$ cat src/rtl/mul_sequencer.sv
// Shift-add multiplier controller sharing the execute-stage add/sub unit; WORD RUN cycles per product.
// start is taken only in IDLE (ready=1); done pulses one cycle after the last RUN update.
module mul_sequencer #(
  parameter int WORD = 16
) (
  input  logic              clk,
  input  logic              rst_n,
  input  logic              start,
  input  logic              is_signed,
  input  logic [WORD-1:0]   mcand,
  input  logic [WORD-1:0]   mplier,
  output logic              ready,
  output logic              busy,
  output logic              done,
  output logic [2*WORD-1:0] product,
  output logic [WORD-1:0]   au_a,
  output logic [WORD-1:0]   au_b,
  output logic [1:0]        au_op,
  output logic              au_cin,
  input  logic [WORD-1:0]   au_res,
  input  logic              au_cout,
  input  logic              au_ovf
);

  localparam int CW = $clog2(WORD);
  localparam logic [CW-1:0] LAST = CW'(WORD - 1);
  localparam logic [1:0] OP_ADD = 2'b00;
  localparam logic [1:0] OP_SUB = 2'b10;

  typedef enum logic [1:0] {
    IDLE = 2'b00,
    RUN  = 2'b01,
    DONE = 2'b10
  } state_t;

  state_t          state_q, state_d;
  logic [CW-1:0]   count_q, count_d;
  logic [WORD-1:0] p_hi_q, p_hi_d;
  logic [WORD-1:0] p_lo_q, p_lo_d;
  logic [WORD-1:0] mcand_q, mcand_d;
  logic            signed_q, signed_d;
  logic            ext;
  logic            last_iter;

  assign last_iter = (count_q == LAST);

  always_comb begin
    state_d  = state_q;
    count_d  = count_q;
    p_hi_d   = p_hi_q;
    p_lo_d   = p_lo_q;
    mcand_d  = mcand_q;
    signed_d = signed_q;
    au_a     = '0;
    au_b     = '0;
    au_op    = OP_ADD;
    au_cin   = 1'b0;
    ext      = 1'b0;

    case (state_q)
      IDLE: begin
        if (start) begin
          mcand_d  = mcand;
          signed_d = is_signed;
          p_hi_d   = '0;
          p_lo_d   = mplier;
          count_d  = '0;
          state_d  = RUN;
        end
      end
      RUN: begin
        au_a  = p_hi_q;
        au_b  = p_lo_q[0] ? mcand_q : '0;
        // Multiplier MSB carries negative weight in two's complement.
        au_op = (signed_q && last_iter) ? OP_SUB : OP_ADD;
        // True sign of the signed sum/difference is res MSB corrected by overflow.
        ext   = signed_q ? (au_res[WORD-1] ^ au_ovf) : au_cout;
        {p_hi_d, p_lo_d} = {ext, au_res, p_lo_q[WORD-1:1]};
        count_d = count_q + 1'b1;
        if (last_iter) begin
          state_d = DONE;
        end
      end
      DONE: begin
        state_d = IDLE;
      end
      default: begin
        state_d = IDLE;
      end
    endcase
  end

  always_ff @(posedge clk) begin
    if (!rst_n) begin
      state_q  <= IDLE;
      count_q  <= '0;
      p_hi_q   <= '0;
      p_lo_q   <= '0;
      mcand_q  <= '0;
      signed_q <= 1'b0;
    end else begin
      state_q  <= state_d;
      count_q  <= count_d;
      p_hi_q   <= p_hi_d;
      p_lo_q   <= p_lo_d;
      mcand_q  <= mcand_d;
      signed_q <= signed_d;
    end
  end

  assign ready   = (state_q == IDLE);
  assign busy    = (state_q == RUN);
  assign done    = (state_q == DONE);
  assign product = {p_hi_q, p_lo_q};

endmodule

$ cat config.mk
export PLATFORM = ihp-sg13g2
export DESIGN_NAME = mul_sequencer
export DESIGN_NICKNAME = d
export VERILOG_FILES = /design/src/rtl/mul_sequencer.sv
export SDC_FILE = /design/constraint.sdc
export NUM_CORES = 1
export LEC_CHECK = 0
export ABC_AREA = 1
export ABC_CLOCK_PERIOD_IN_PS = 1600
export BUFFER_PORTS_ARGS = -buffer_cell sg13g2_buf_2
export CORE_MARGIN = 20
export CORE_UTILIZATION = 50
export CTS_CLUSTER_SIZE = 7
export DETAILED_ROUTE_END_ITERATION = 12
export GPL_TIMING_DRIVEN = 0
export PLACE_DENSITY = 0.82
export SLEW_MARGIN = 10
export SYNTH_ARGS = -nofsm -noshare
export SYNTH_HDL_FRONTEND = slang
export SYNTH_SLANG_ARGS = --single-unit
$ cat constraint.sdc
create_clock -name clk -period 1.6 [get_ports clk]
set_input_delay 0.08 -clock clk [delete_from_list [all_inputs] [get_ports clk]]
set_output_delay 0.08 -clock clk [all_outputs]
set_load 0.01 [all_outputs]
==> impl_metrics.yaml, run 1 <==
timing:
  max_freq_ghz: 0.662
  period_minus_slack_ps: 1510
  drv_fanout: 0
  drv_slew: 0
  slew_headroom_pct: 92.0
  setup_viol: 0
  hold_ws_ps: 22.9
  skew_ps: 7.92
  post-route-period-util_pct: 94.4
  hold_viol_final: 0
  tightest_slew_ps: 201
setup_path:
  startpoint: "state_q[1]"
  reg2reg_slack_ps: 150
  path_max_fanout: 8
  r2r-start: "state_q[0]"
  crit_top_cell: "buf_2"
  critPathLaunchType: "register"
  arrival_ps: 1430
  cp.depth: 11
  crit_chain: "inv_4, buf_2, nand2_2, buf_4, inv_2, buf_8, nand2_2, buf_4, buf_2, nor2_2, buf_2"
  end_kind: "output port"
  worstRegToRegCells: 9
  endpoint: "au_b[14]"
  crit_required_ps: 1520
  crit_family: "buffers and inverters"
  critical_path_class: "reg -> out"
  slowest_stage: "dfrbpq_2"
  r2r-end: "p_lo_q[11]"
  slowest_delay_ps: 220
  cp_num_buf_inv: 8
yosys:
  synth_seq_cells: 55
  synth_xor_area_share_pct: 0.288
  syn_area_um2: 5050
  synth_comb_area_leader: "simple AND/OR/NAND/NOR gates"
  ys_warn_count: 1
  ys_dominant_reg_cell: "dfrbpq_1"
  ys_types: 22
  seq_area_frac_synth_pct: 53.4
  synth_common_cells: "55 x dfrbpq_1, 53 x nand2_1, 48 x nor2_1"
  synth_top_area_share_pct: 53.4
  synthSimpleGateAreaFrac_pct: 26.6
  yosysMostFrequentCell: "dfrbpq_1"
  yosys.area.top_type: "dfrbpq_1"
  muxShareOfSynthArea_pct: 0
  synth_compound_area_share_pct: 11.9
  syn-instance-count: 333
  synth_area_leaders: "dfrbpq_1 53%, nand2_1 7.6%, nor2_1 6.9%, a21oi_1 5.2%, nor2b_1 4.9%"
  avgSynthCellArea_um2: 15.2
die:
  die_y_um: 140
  initial_core_util_pct: 53.5
  tap_cells: 0
  io_pins: 124
  die_w_um: 140
  num_rows: 25
  core_area_um2: 9430
  dieArea_um2: 19700
power_and_ir_drop:
  leakage_nw: 195
  p_switching_mw: 0.514
  switching_share_pct: 18.1
  vdd_ir_drop_max_mv: 4.39
  pwr-share-clk_pct: 17.4
  combPwrFrac_pct: 12.7
  powerDensity_nw_per_um2: 412
  seqPwrFrac_pct: 69.9
  internal_power_mw: 2.32
global_routing:
  grt_util_all_layers_pct: 8.58
  grt_max_degree: 9
  grt_pass1_vias: 2748
  antenna_found_initial: 0
  overflow: 0
  grt_first_pass_wirelength_um: 18800
worst_hold_path:
  hold_class: "in -> reg"
finish:
  antenna_cells: 0
  layout.nets: 598
  multi_input_area_um2: 1950
  fill_cells: 477
  utilization_pct: 72.9
  drive_above_1_share_pct: 31.1
  seq_area_um2: 2700
  syn2layout_area_growth_pct: 36.2
routing:
  routed_wl_um: 12600
  first_iter_violations: 117
  drc: 0
  vias: 2723
  drtAntennaViolNets: 0
  avgRoutedWirePerCell_um: 23.3
  vias_per_cell: 5.01
  dr.pass1.iters: 4
placement:
  place.gp.congestion: 0.582
  io_buffer_count: 121
  dp_hpwl_um: 10500
clock_tree:
  clk_pin_slew_worst_paths_ps: 50
  cts_tree: "built"
  clock_path_buffers: 2
  cts_root_buf: "buf_4"
  cts_buffers: 9
  cts_hold_buffers: 0
  htree_levels: 3
  insertion_delay_ps: 230
  clock_sinks: 55
outcome:
  outcome: "finished, final reports clean"
flow_run:
  maxCapViolations: 0
cell type report:
cell class	instances	area share, %
Buffer	23	3.56
Clock buffer	9	1.90
Clock inverter	1	0.0792
Inverter	24	2.01
Multi-Input combinational cell	229	28.4
Sequential cell	55	39.2
Tie cell	57	6.02
Timing Repair Buffer	145	18.8
worst min path at each step:
stage                end  cells after the start      start  slack [ps]
2_1_floorplan  p_hi_q[0]                      2  au_res[1]         210
3_3_place_gp   p_hi_q[0]                      3  au_res[1]         280
3_5_place_dp   p_lo_q[7]                      3      rst_n         260
4_1_cts        p_lo_q[7]                      3      rst_n          10
5_1_grt        p_lo_q[7]                      3      rst_n           8
6_report       p_lo_q[7]                      3      rst_n          20
cell families after synthesis:
kind of cell              Yosys count
xor gates and xnor gates            1
and+or+nand+nor                   165
other                               2
buffers and inverters              47
DFF                                55
AOI/OAI and AO/OA                  63
layer usage:
layer | up-vias | GRT usage (%) | wire (um)
Metal1 | 1476 | - | -
Metal2 | 1197 | 23.1 | 7140
Metal3 | 50 | 12.6 | 5260
Metal4 | 0 | 0 | 234
Metal5 | - | 0 | 0
per-stage QoR:
step                      total power, mW  instance area, um2  TNS (ps)  worst slack, ps  instances
after global placement               2.33                6540         0              550        509
final                                2.84                6870         0             89.7        543
after detailed placement             2.36                6720     -54.2            -27.9        533
after CTS                            2.84                6860         0             8.19        543
after global routing                 2.93                6870     -6.18            -6.18        543
after floorplan                      2.20                5450         0              759        388
flip-flops by register name, summed over array words and instances (netlist names):
| signal | count |
|---|---|
| p_hi_q | 16 |
| signed_q | 1 |
| state_q | 2 |
| count_q | 4 |
| p_lo_q | 16 |
| mcand_q | 16 |
placed cells by master (no fill, tap or decap), drive strengths merged:
master and n:
a21oi 29, buf 177, xnor2 1, dfrbpq 55
a22oi 15, nor2 60, tielo 2, nor2b 27
inv 25, nand2 56, nand3 18, or2 1
o21ai 19, tiehi 55, nor3 3
tightest hold or removal path: stages:
cell and delay [ps]:
buf_2 70, inv_1 50, a21oi_1 30
what timing repair did:
action,CTS,global route
setup endpoints to repair,24,24
cloned,0,0
setup buffers,0,0
resized for setup,5,5
power by group through the flow:
stage               Combinational (mW)  Sequential [mW]  Clock, mW
detailed placement               0.353             2.01          0
CTS                              0.356             1.98      0.503
global placement                 0.325             2.01          0
finish                           0.361             1.98      0.492
global route                     0.401             1.99      0.548
floorplan                        0.188             2.01          0
(Power assumes the default switching activity.)
==> inputs of run 2 (changes only) <==
ABC_CLOCK_PERIOD_IN_PS = 1730   (was 1600)
clock period = 1.73 ns   (was 1.6 ns; I/O delays follow)
==> impl_metrics.yaml, run 2 (same netlist as run 1, synthesis figures left out) <==
finish:
  final_common_cell: "buf_2"
  fin_cells: 543
  layout.nets: 598
  reg.largest.list: "mcand_q x16, p_hi_q x16, p_lo_q x16"
  syn2layout_area_growth_pct: 36.0
  antenna_cells: 0
  drive_above_1_share_pct: 30.4
  layout_common_cells: "134 x buf_2, 55 x dfrbpq_1, 55 x tiehi, 53 x nand2_1, 48 x nor2_1"
die:
  die_y_um: 140
  core_area_um2: 9430
  io_pins: 124
  initial_core_util_pct: 53.5
  num_rows: 25
  die_w_um: 140
  tap_cells: 0
  dieArea_um2: 19700
power_and_ir_drop:
  switching_share_pct: 18.0
  seqPwrFrac_pct: 70.1
  internal_power_mw: 2.14
  p_switching_mw: 0.471
  leakage_nw: 195
  combPwrFrac_pct: 12.6
  powerDensity_nw_per_um2: 381
  pwr-share-clk_pct: 17.3
  vdd_ir_drop_max_mv: 4.06
routing:
  vias: 2695
  first_iter_violations: 138
  avgRoutedWirePerCell_um: 23.0
  drc: 0
  drtAntennaViolNets: 0
  vias_per_cell: 4.96
  routed_wl_um: 12500
  dr.pass1.iters: 4
placement:
  io_buffer_count: 121
  dp.cells: 533
  place.gp.congestion: 0.582
  dp_hpwl_um: 10500
timing:
  rsz0062_at_grt: "false"
  setup_tns_ps: 0
  hold_viol_final: 0
  drv_slew: 0
  tightest_slew_ps: 209
  drv_fanout: 0
  post-route-period-util_pct: 92.0
  hold_ws_ps: 28.7
  setup_viol: 0
  skew_ps: 5.91
  period_minus_slack_ps: 1590
  slew_headroom_pct: 91.7
  max_freq_ghz: 0.628
clock_tree:
  cts_hold_buffers: 0
  cts_tree: "built"
  clk_pin_slew_worst_paths_ps: 50
  htree_levels: 3
  insertion_delay_ps: 230
  post-cts-setup-buffers: 0
  clock_path_buffers: 2
  cts_buffers: 9
  clock_sinks: 55
  cts_root_buf: "buf_4"
setup_path:
  critPathLaunchType: "register"
  crit_chain: "inv_4, buf_2, nand2_2, buf_2, buf_1, buf_1, buf_2, buf_2, nor2b_1, buf_2"
  startpoint: "state_q[1]"
  r2r-start: "state_q[0]"
  cp_num_buf_inv: 8
  arrival_ps: 1510
  crit_top_cell: "buf_2"
  crit_required_ps: 1640
  path_max_fanout: 8
  crit_family: "buffers and inverters"
  end_kind: "output port"
  slowest_delay_ps: 240
  slowest_stage: "dfrbpq_1"
  critical_path_class: "reg -> out"
global_routing:
  grt_use_metal4_pct: 0
  antenna_found_initial: 0
  grt_first_pass_wirelength_um: 18800
  grt_max_degree: 9
  busiest_layer: "Metal2"
  metal2_usage_pct: 23.1
  overflow: 0
  grt_use_metal3_pct: 12.6
  grt_util_all_layers_pct: 8.58
  grt_pass1_vias: 2749
outcome:
  outcome: "finished, final reports clean"
worst_hold_path:
  hold_class: "in -> reg"
  min_from: "rst_n"
flow_run:
  maxCapViolations: 0
-- run 2: changes by cell type in the layout (fill, tap and decap cells not counted) --
cell | previous run | this run
buf_1 | 26 | 29
dfrbpq_2 | 1 | 0
dfrbpq_1 | 54 | 55
buf_2 | 136 | 134
buf_4 | 12 | 11
-- run 2: metrics by stage --
stage               utilization [%]  setup slack, ps  area [um2]  power, mW
floorplan                         -              882        5450       2.03
global placement               69.3              674        6540       2.16
detailed placement             71.2              102        6720       2.18
CTS                            72.7             13.8        6860       2.63
global route                   72.7             13.4        6860       2.71
finish                         72.7              138        6860       2.62
-- run 2: routing by layer --
layer	wire, um	vias to the layer above
Metal5	0	-
Metal4	187	0
Metal3	5250	35
Metal2	7040	1185
Metal1	-	1475
-- run 2: power groups by stage --
stage	Sequential, mW	Combinational (mW)	Clock [mW]
after floorplan	1.86	0.174	0
after global placement	1.85	0.301	0
after detailed placement	1.86	0.327	0
after CTS	1.83	0.329	0.465
after global routing	1.84	0.368	0.504
final	1.83	0.330	0.452
-- run 2: worst register-to-register path, stage delays in order, from the launching register on --
cell	delay [ps]
dfrbpq_1	220
buf_8	90
buf_1	170
nor2_1	90
nor2_2	90
buf_1	220
buf_8	130
buf_1	160
nand2_1	90
a21oi_1	90
-- run 2: worst paths after layout --
check	end	slack, ps	cells after the start
worst max-delay path	au_a[13]	140	10
worst min-delay path	p_lo_q[7]	30	3
worst max register to register	p_lo_q[1]	240	9
worst min register to register	mcand_q[4]	300	2
-- run 2: area by class of cell --
type | count | area (um2)
inverters | 24 | 138
flip-flops and latches | 55 | 2690
clock buffers | 9 | 131
fillers | 477 | 2570
clock inverters | 1 | 5.44
multi-input cells | 229 | 1950
tie cells | 57 | 414
repair buffers | 145 | 1280
plain buffers | 23 | 245
-- run 2: timing repair --
| item | CTS | global route |
|---|---|---|
| resized for setup | 3 | 2 |
| endpoints found under the hold margin | 0 | 0 |
| gates cloned | 0 | 0 |
| endpoints found under the setup margin | 17 | 17 |
| pin swaps | 0 | 0 |
==> inputs of run 3 (changes only) <==
CORE_UTILIZATION = 40   (was 50)
PLACE_DENSITY = 0.68   (was 0.82)
REMOVE_ABC_BUFFERS = 1   (was not set)
==> impl_metrics.yaml, run 3 (same netlist as run 1, synthesis figures left out) <==
timing:
  setup_viol: 0
  post-route-period-util_pct: 90.9
  slew_headroom_pct: 91.9
  period_minus_slack_ps: 1570
  drv_slew: 0
  hold_viol_final: 0
  max_freq_ghz: 0.636
  rsz0062_at_grt: "false"
  setup_tns_ps: 0
  skew_ps: 3.98
  tightest_slew_ps: 204
  drv_fanout: 0
finish:
  drive_above_1_share_pct: 28.8
  layout.nets: 589
  fin_cells: 534
  stdcell_area_um2: 6750
  reg.largest.list: "mcand_q x16, p_hi_q x16, p_lo_q x16"
  final_common_cell: "buf_2"
  antenna_cells: 0
  layout_common_cells: "123 x buf_2, 55 x tiehi, 54 x dfrbpq_1, 53 x nand2_1, 48 x nor2_1"
  syn2layout_area_growth_pct: 33.8
  utilization_pct: 55.1
worst_hold_path:
  min_path_cells: 3
  hold_class: "in -> reg"
setup_path:
  cp.depth: 10
  crit_required_ps: 1640
  arrival_ps: 1490
  cp_num_buf_inv: 7
  r2r-end: "mcand_q[7]"
  path_max_fanout: 8
  end_kind: "output port"
  startpoint: "state_q[0]"
  endpoint: "au_b[3]"
  crit_family: "buffers and inverters"
  crit_top_cell: "buf_4"
  crit_chain: "buf_4, nand2_2, buf_4, inv_2, buf_8, nand2_2, buf_4, buf_2, nor2_1, buf_2"
  slowest_delay_ps: 240
  worstRegToRegCells: 9
  slowest_stage: "dfrbpq_1"
  critical_path_class: "reg -> out"
  reg2reg_slack_ps: 310
  critPathLaunchType: "register"
  r2r-start: "state_q[0]"
routing:
  first_iter_violations: 67
  wl_metal2_um: 6560
  avgRoutedWirePerCell_um: 22.8
  dr.pass1.iters: 4
  vias: 2601
  drc: 0
  vias_per_cell: 4.87
  drtAntennaViolNets: 0
  dr_wl_metal3_um: 5500
  wl_metal4_um: 135
  routed_wl_um: 12200
clock_tree:
  cts_root_buf: "buf_4"
  htree_levels: 3
  clk_pin_slew_worst_paths_ps: 50
  cts_hold_buffers: 0
  insertion_delay_ps: 230
  cts_resized: 9
  clock_sinks: 55
  clock_path_buffers: 2
  cts_buffers: 9
  cts_tree: "built"
  post-cts-setup-buffers: 0
placement:
  place.gp.congestion: 0.573
  place_area_um2: 6580
  io_buffer_count: 121
  dp.cells: 525
  dp_hpwl_um: 10100
global_routing:
  grt_max_degree: 9
  grt_pass1_vias: 2765
  overflow: 0
  grt_first_pass_wirelength_um: 18600
  grt_util_all_layers_pct: 7.15
  antenna_found_initial: 0
die:
  initial_core_util_pct: 41.2
  core_area_um2: 12300
  die_y_um: 152
  die_w_um: 152
  io_pins: 124
  tap_cells: 0
  num_rows: 29
  dieArea_um2: 23200
power_and_ir_drop:
  leakage_nw: 366
  powerDensity_nw_per_um2: 385
  vdd_ir_drop_max_mv: 5.29
outcome:
  outcome: "finished, final reports clean"
flow_run:
  maxCapViolations: 0
==> run 3: changes by cell type in the layout (fill, tap and decap cells not counted), sizes merged <==
cell / previous run / this run
buf: 177 / 168
==> run 3: worst min-delay path by stage <==
stage / startpoint / slack (ps) / to
finish: rst_n / 30 / mcand_q[10]
floorplan: rst_n / 170 / count_q[3]
CTS: rst_n / 20 / mcand_q[10]
detailed placement: rst_n / 270 / mcand_q[10]
global placement: mcand_q[3] / 280 / mcand_q[3]
global route: au_res[2] / 20 / p_hi_q[1]
==> run 3: layer usage <==
layer | vias to the layer above | track usage [%] | share of wire [%]
Metal1 | 1460 | - | -
Metal2 | 1122 | 17.5 | 54
Metal3 | 19 | 11.6 | 45
Metal4 | 0 | 0.217 | 1.1
Metal5 | - | 0 | 0
==> run 3: stage by stage <==
stage / setup slack, ps / power (mW) / hold WS, ps
3_3_place_gp: -127 / 2.13 / 279
6_report: 157 / 2.60 / 27.6
4_1_cts: 83.2 / 2.62 / 17.3
5_1_grt: 4.47 / 2.71 / 21.6
2_1_floorplan: 394 / 2.00 / 172
3_5_place_dp: -198 / 2.16 / 271
==> run 3: cell type report <==
type / count / area [um2]
inverters: 24 / 138
fillers: 758 / 5510
repair buffers: 159 / 1420
clock buffers: 9 / 131
flip-flops and latches: 55 / 2700
multi-input cells: 229 / 1950
tie cells: 57 / 414
clock inverters: 1 / 5.44
==> run 3: worst reg2reg max path: stages (launching register included) <==
cell and delay (ps):
dfrbpq_1 240, buf_4 150, nor2_2 40, buf_1 170, nand2_2 70, buf_1 120
buf_1 170, buf_1 190, o21ai_1 80, a21oi_1 70
==> run 3: where the power goes <==
group | switching [mW] | internal, mW
clock | 0.259 | 0.194
combinational | 0.181 | 0.133
sequential | 0.0262 | 1.81
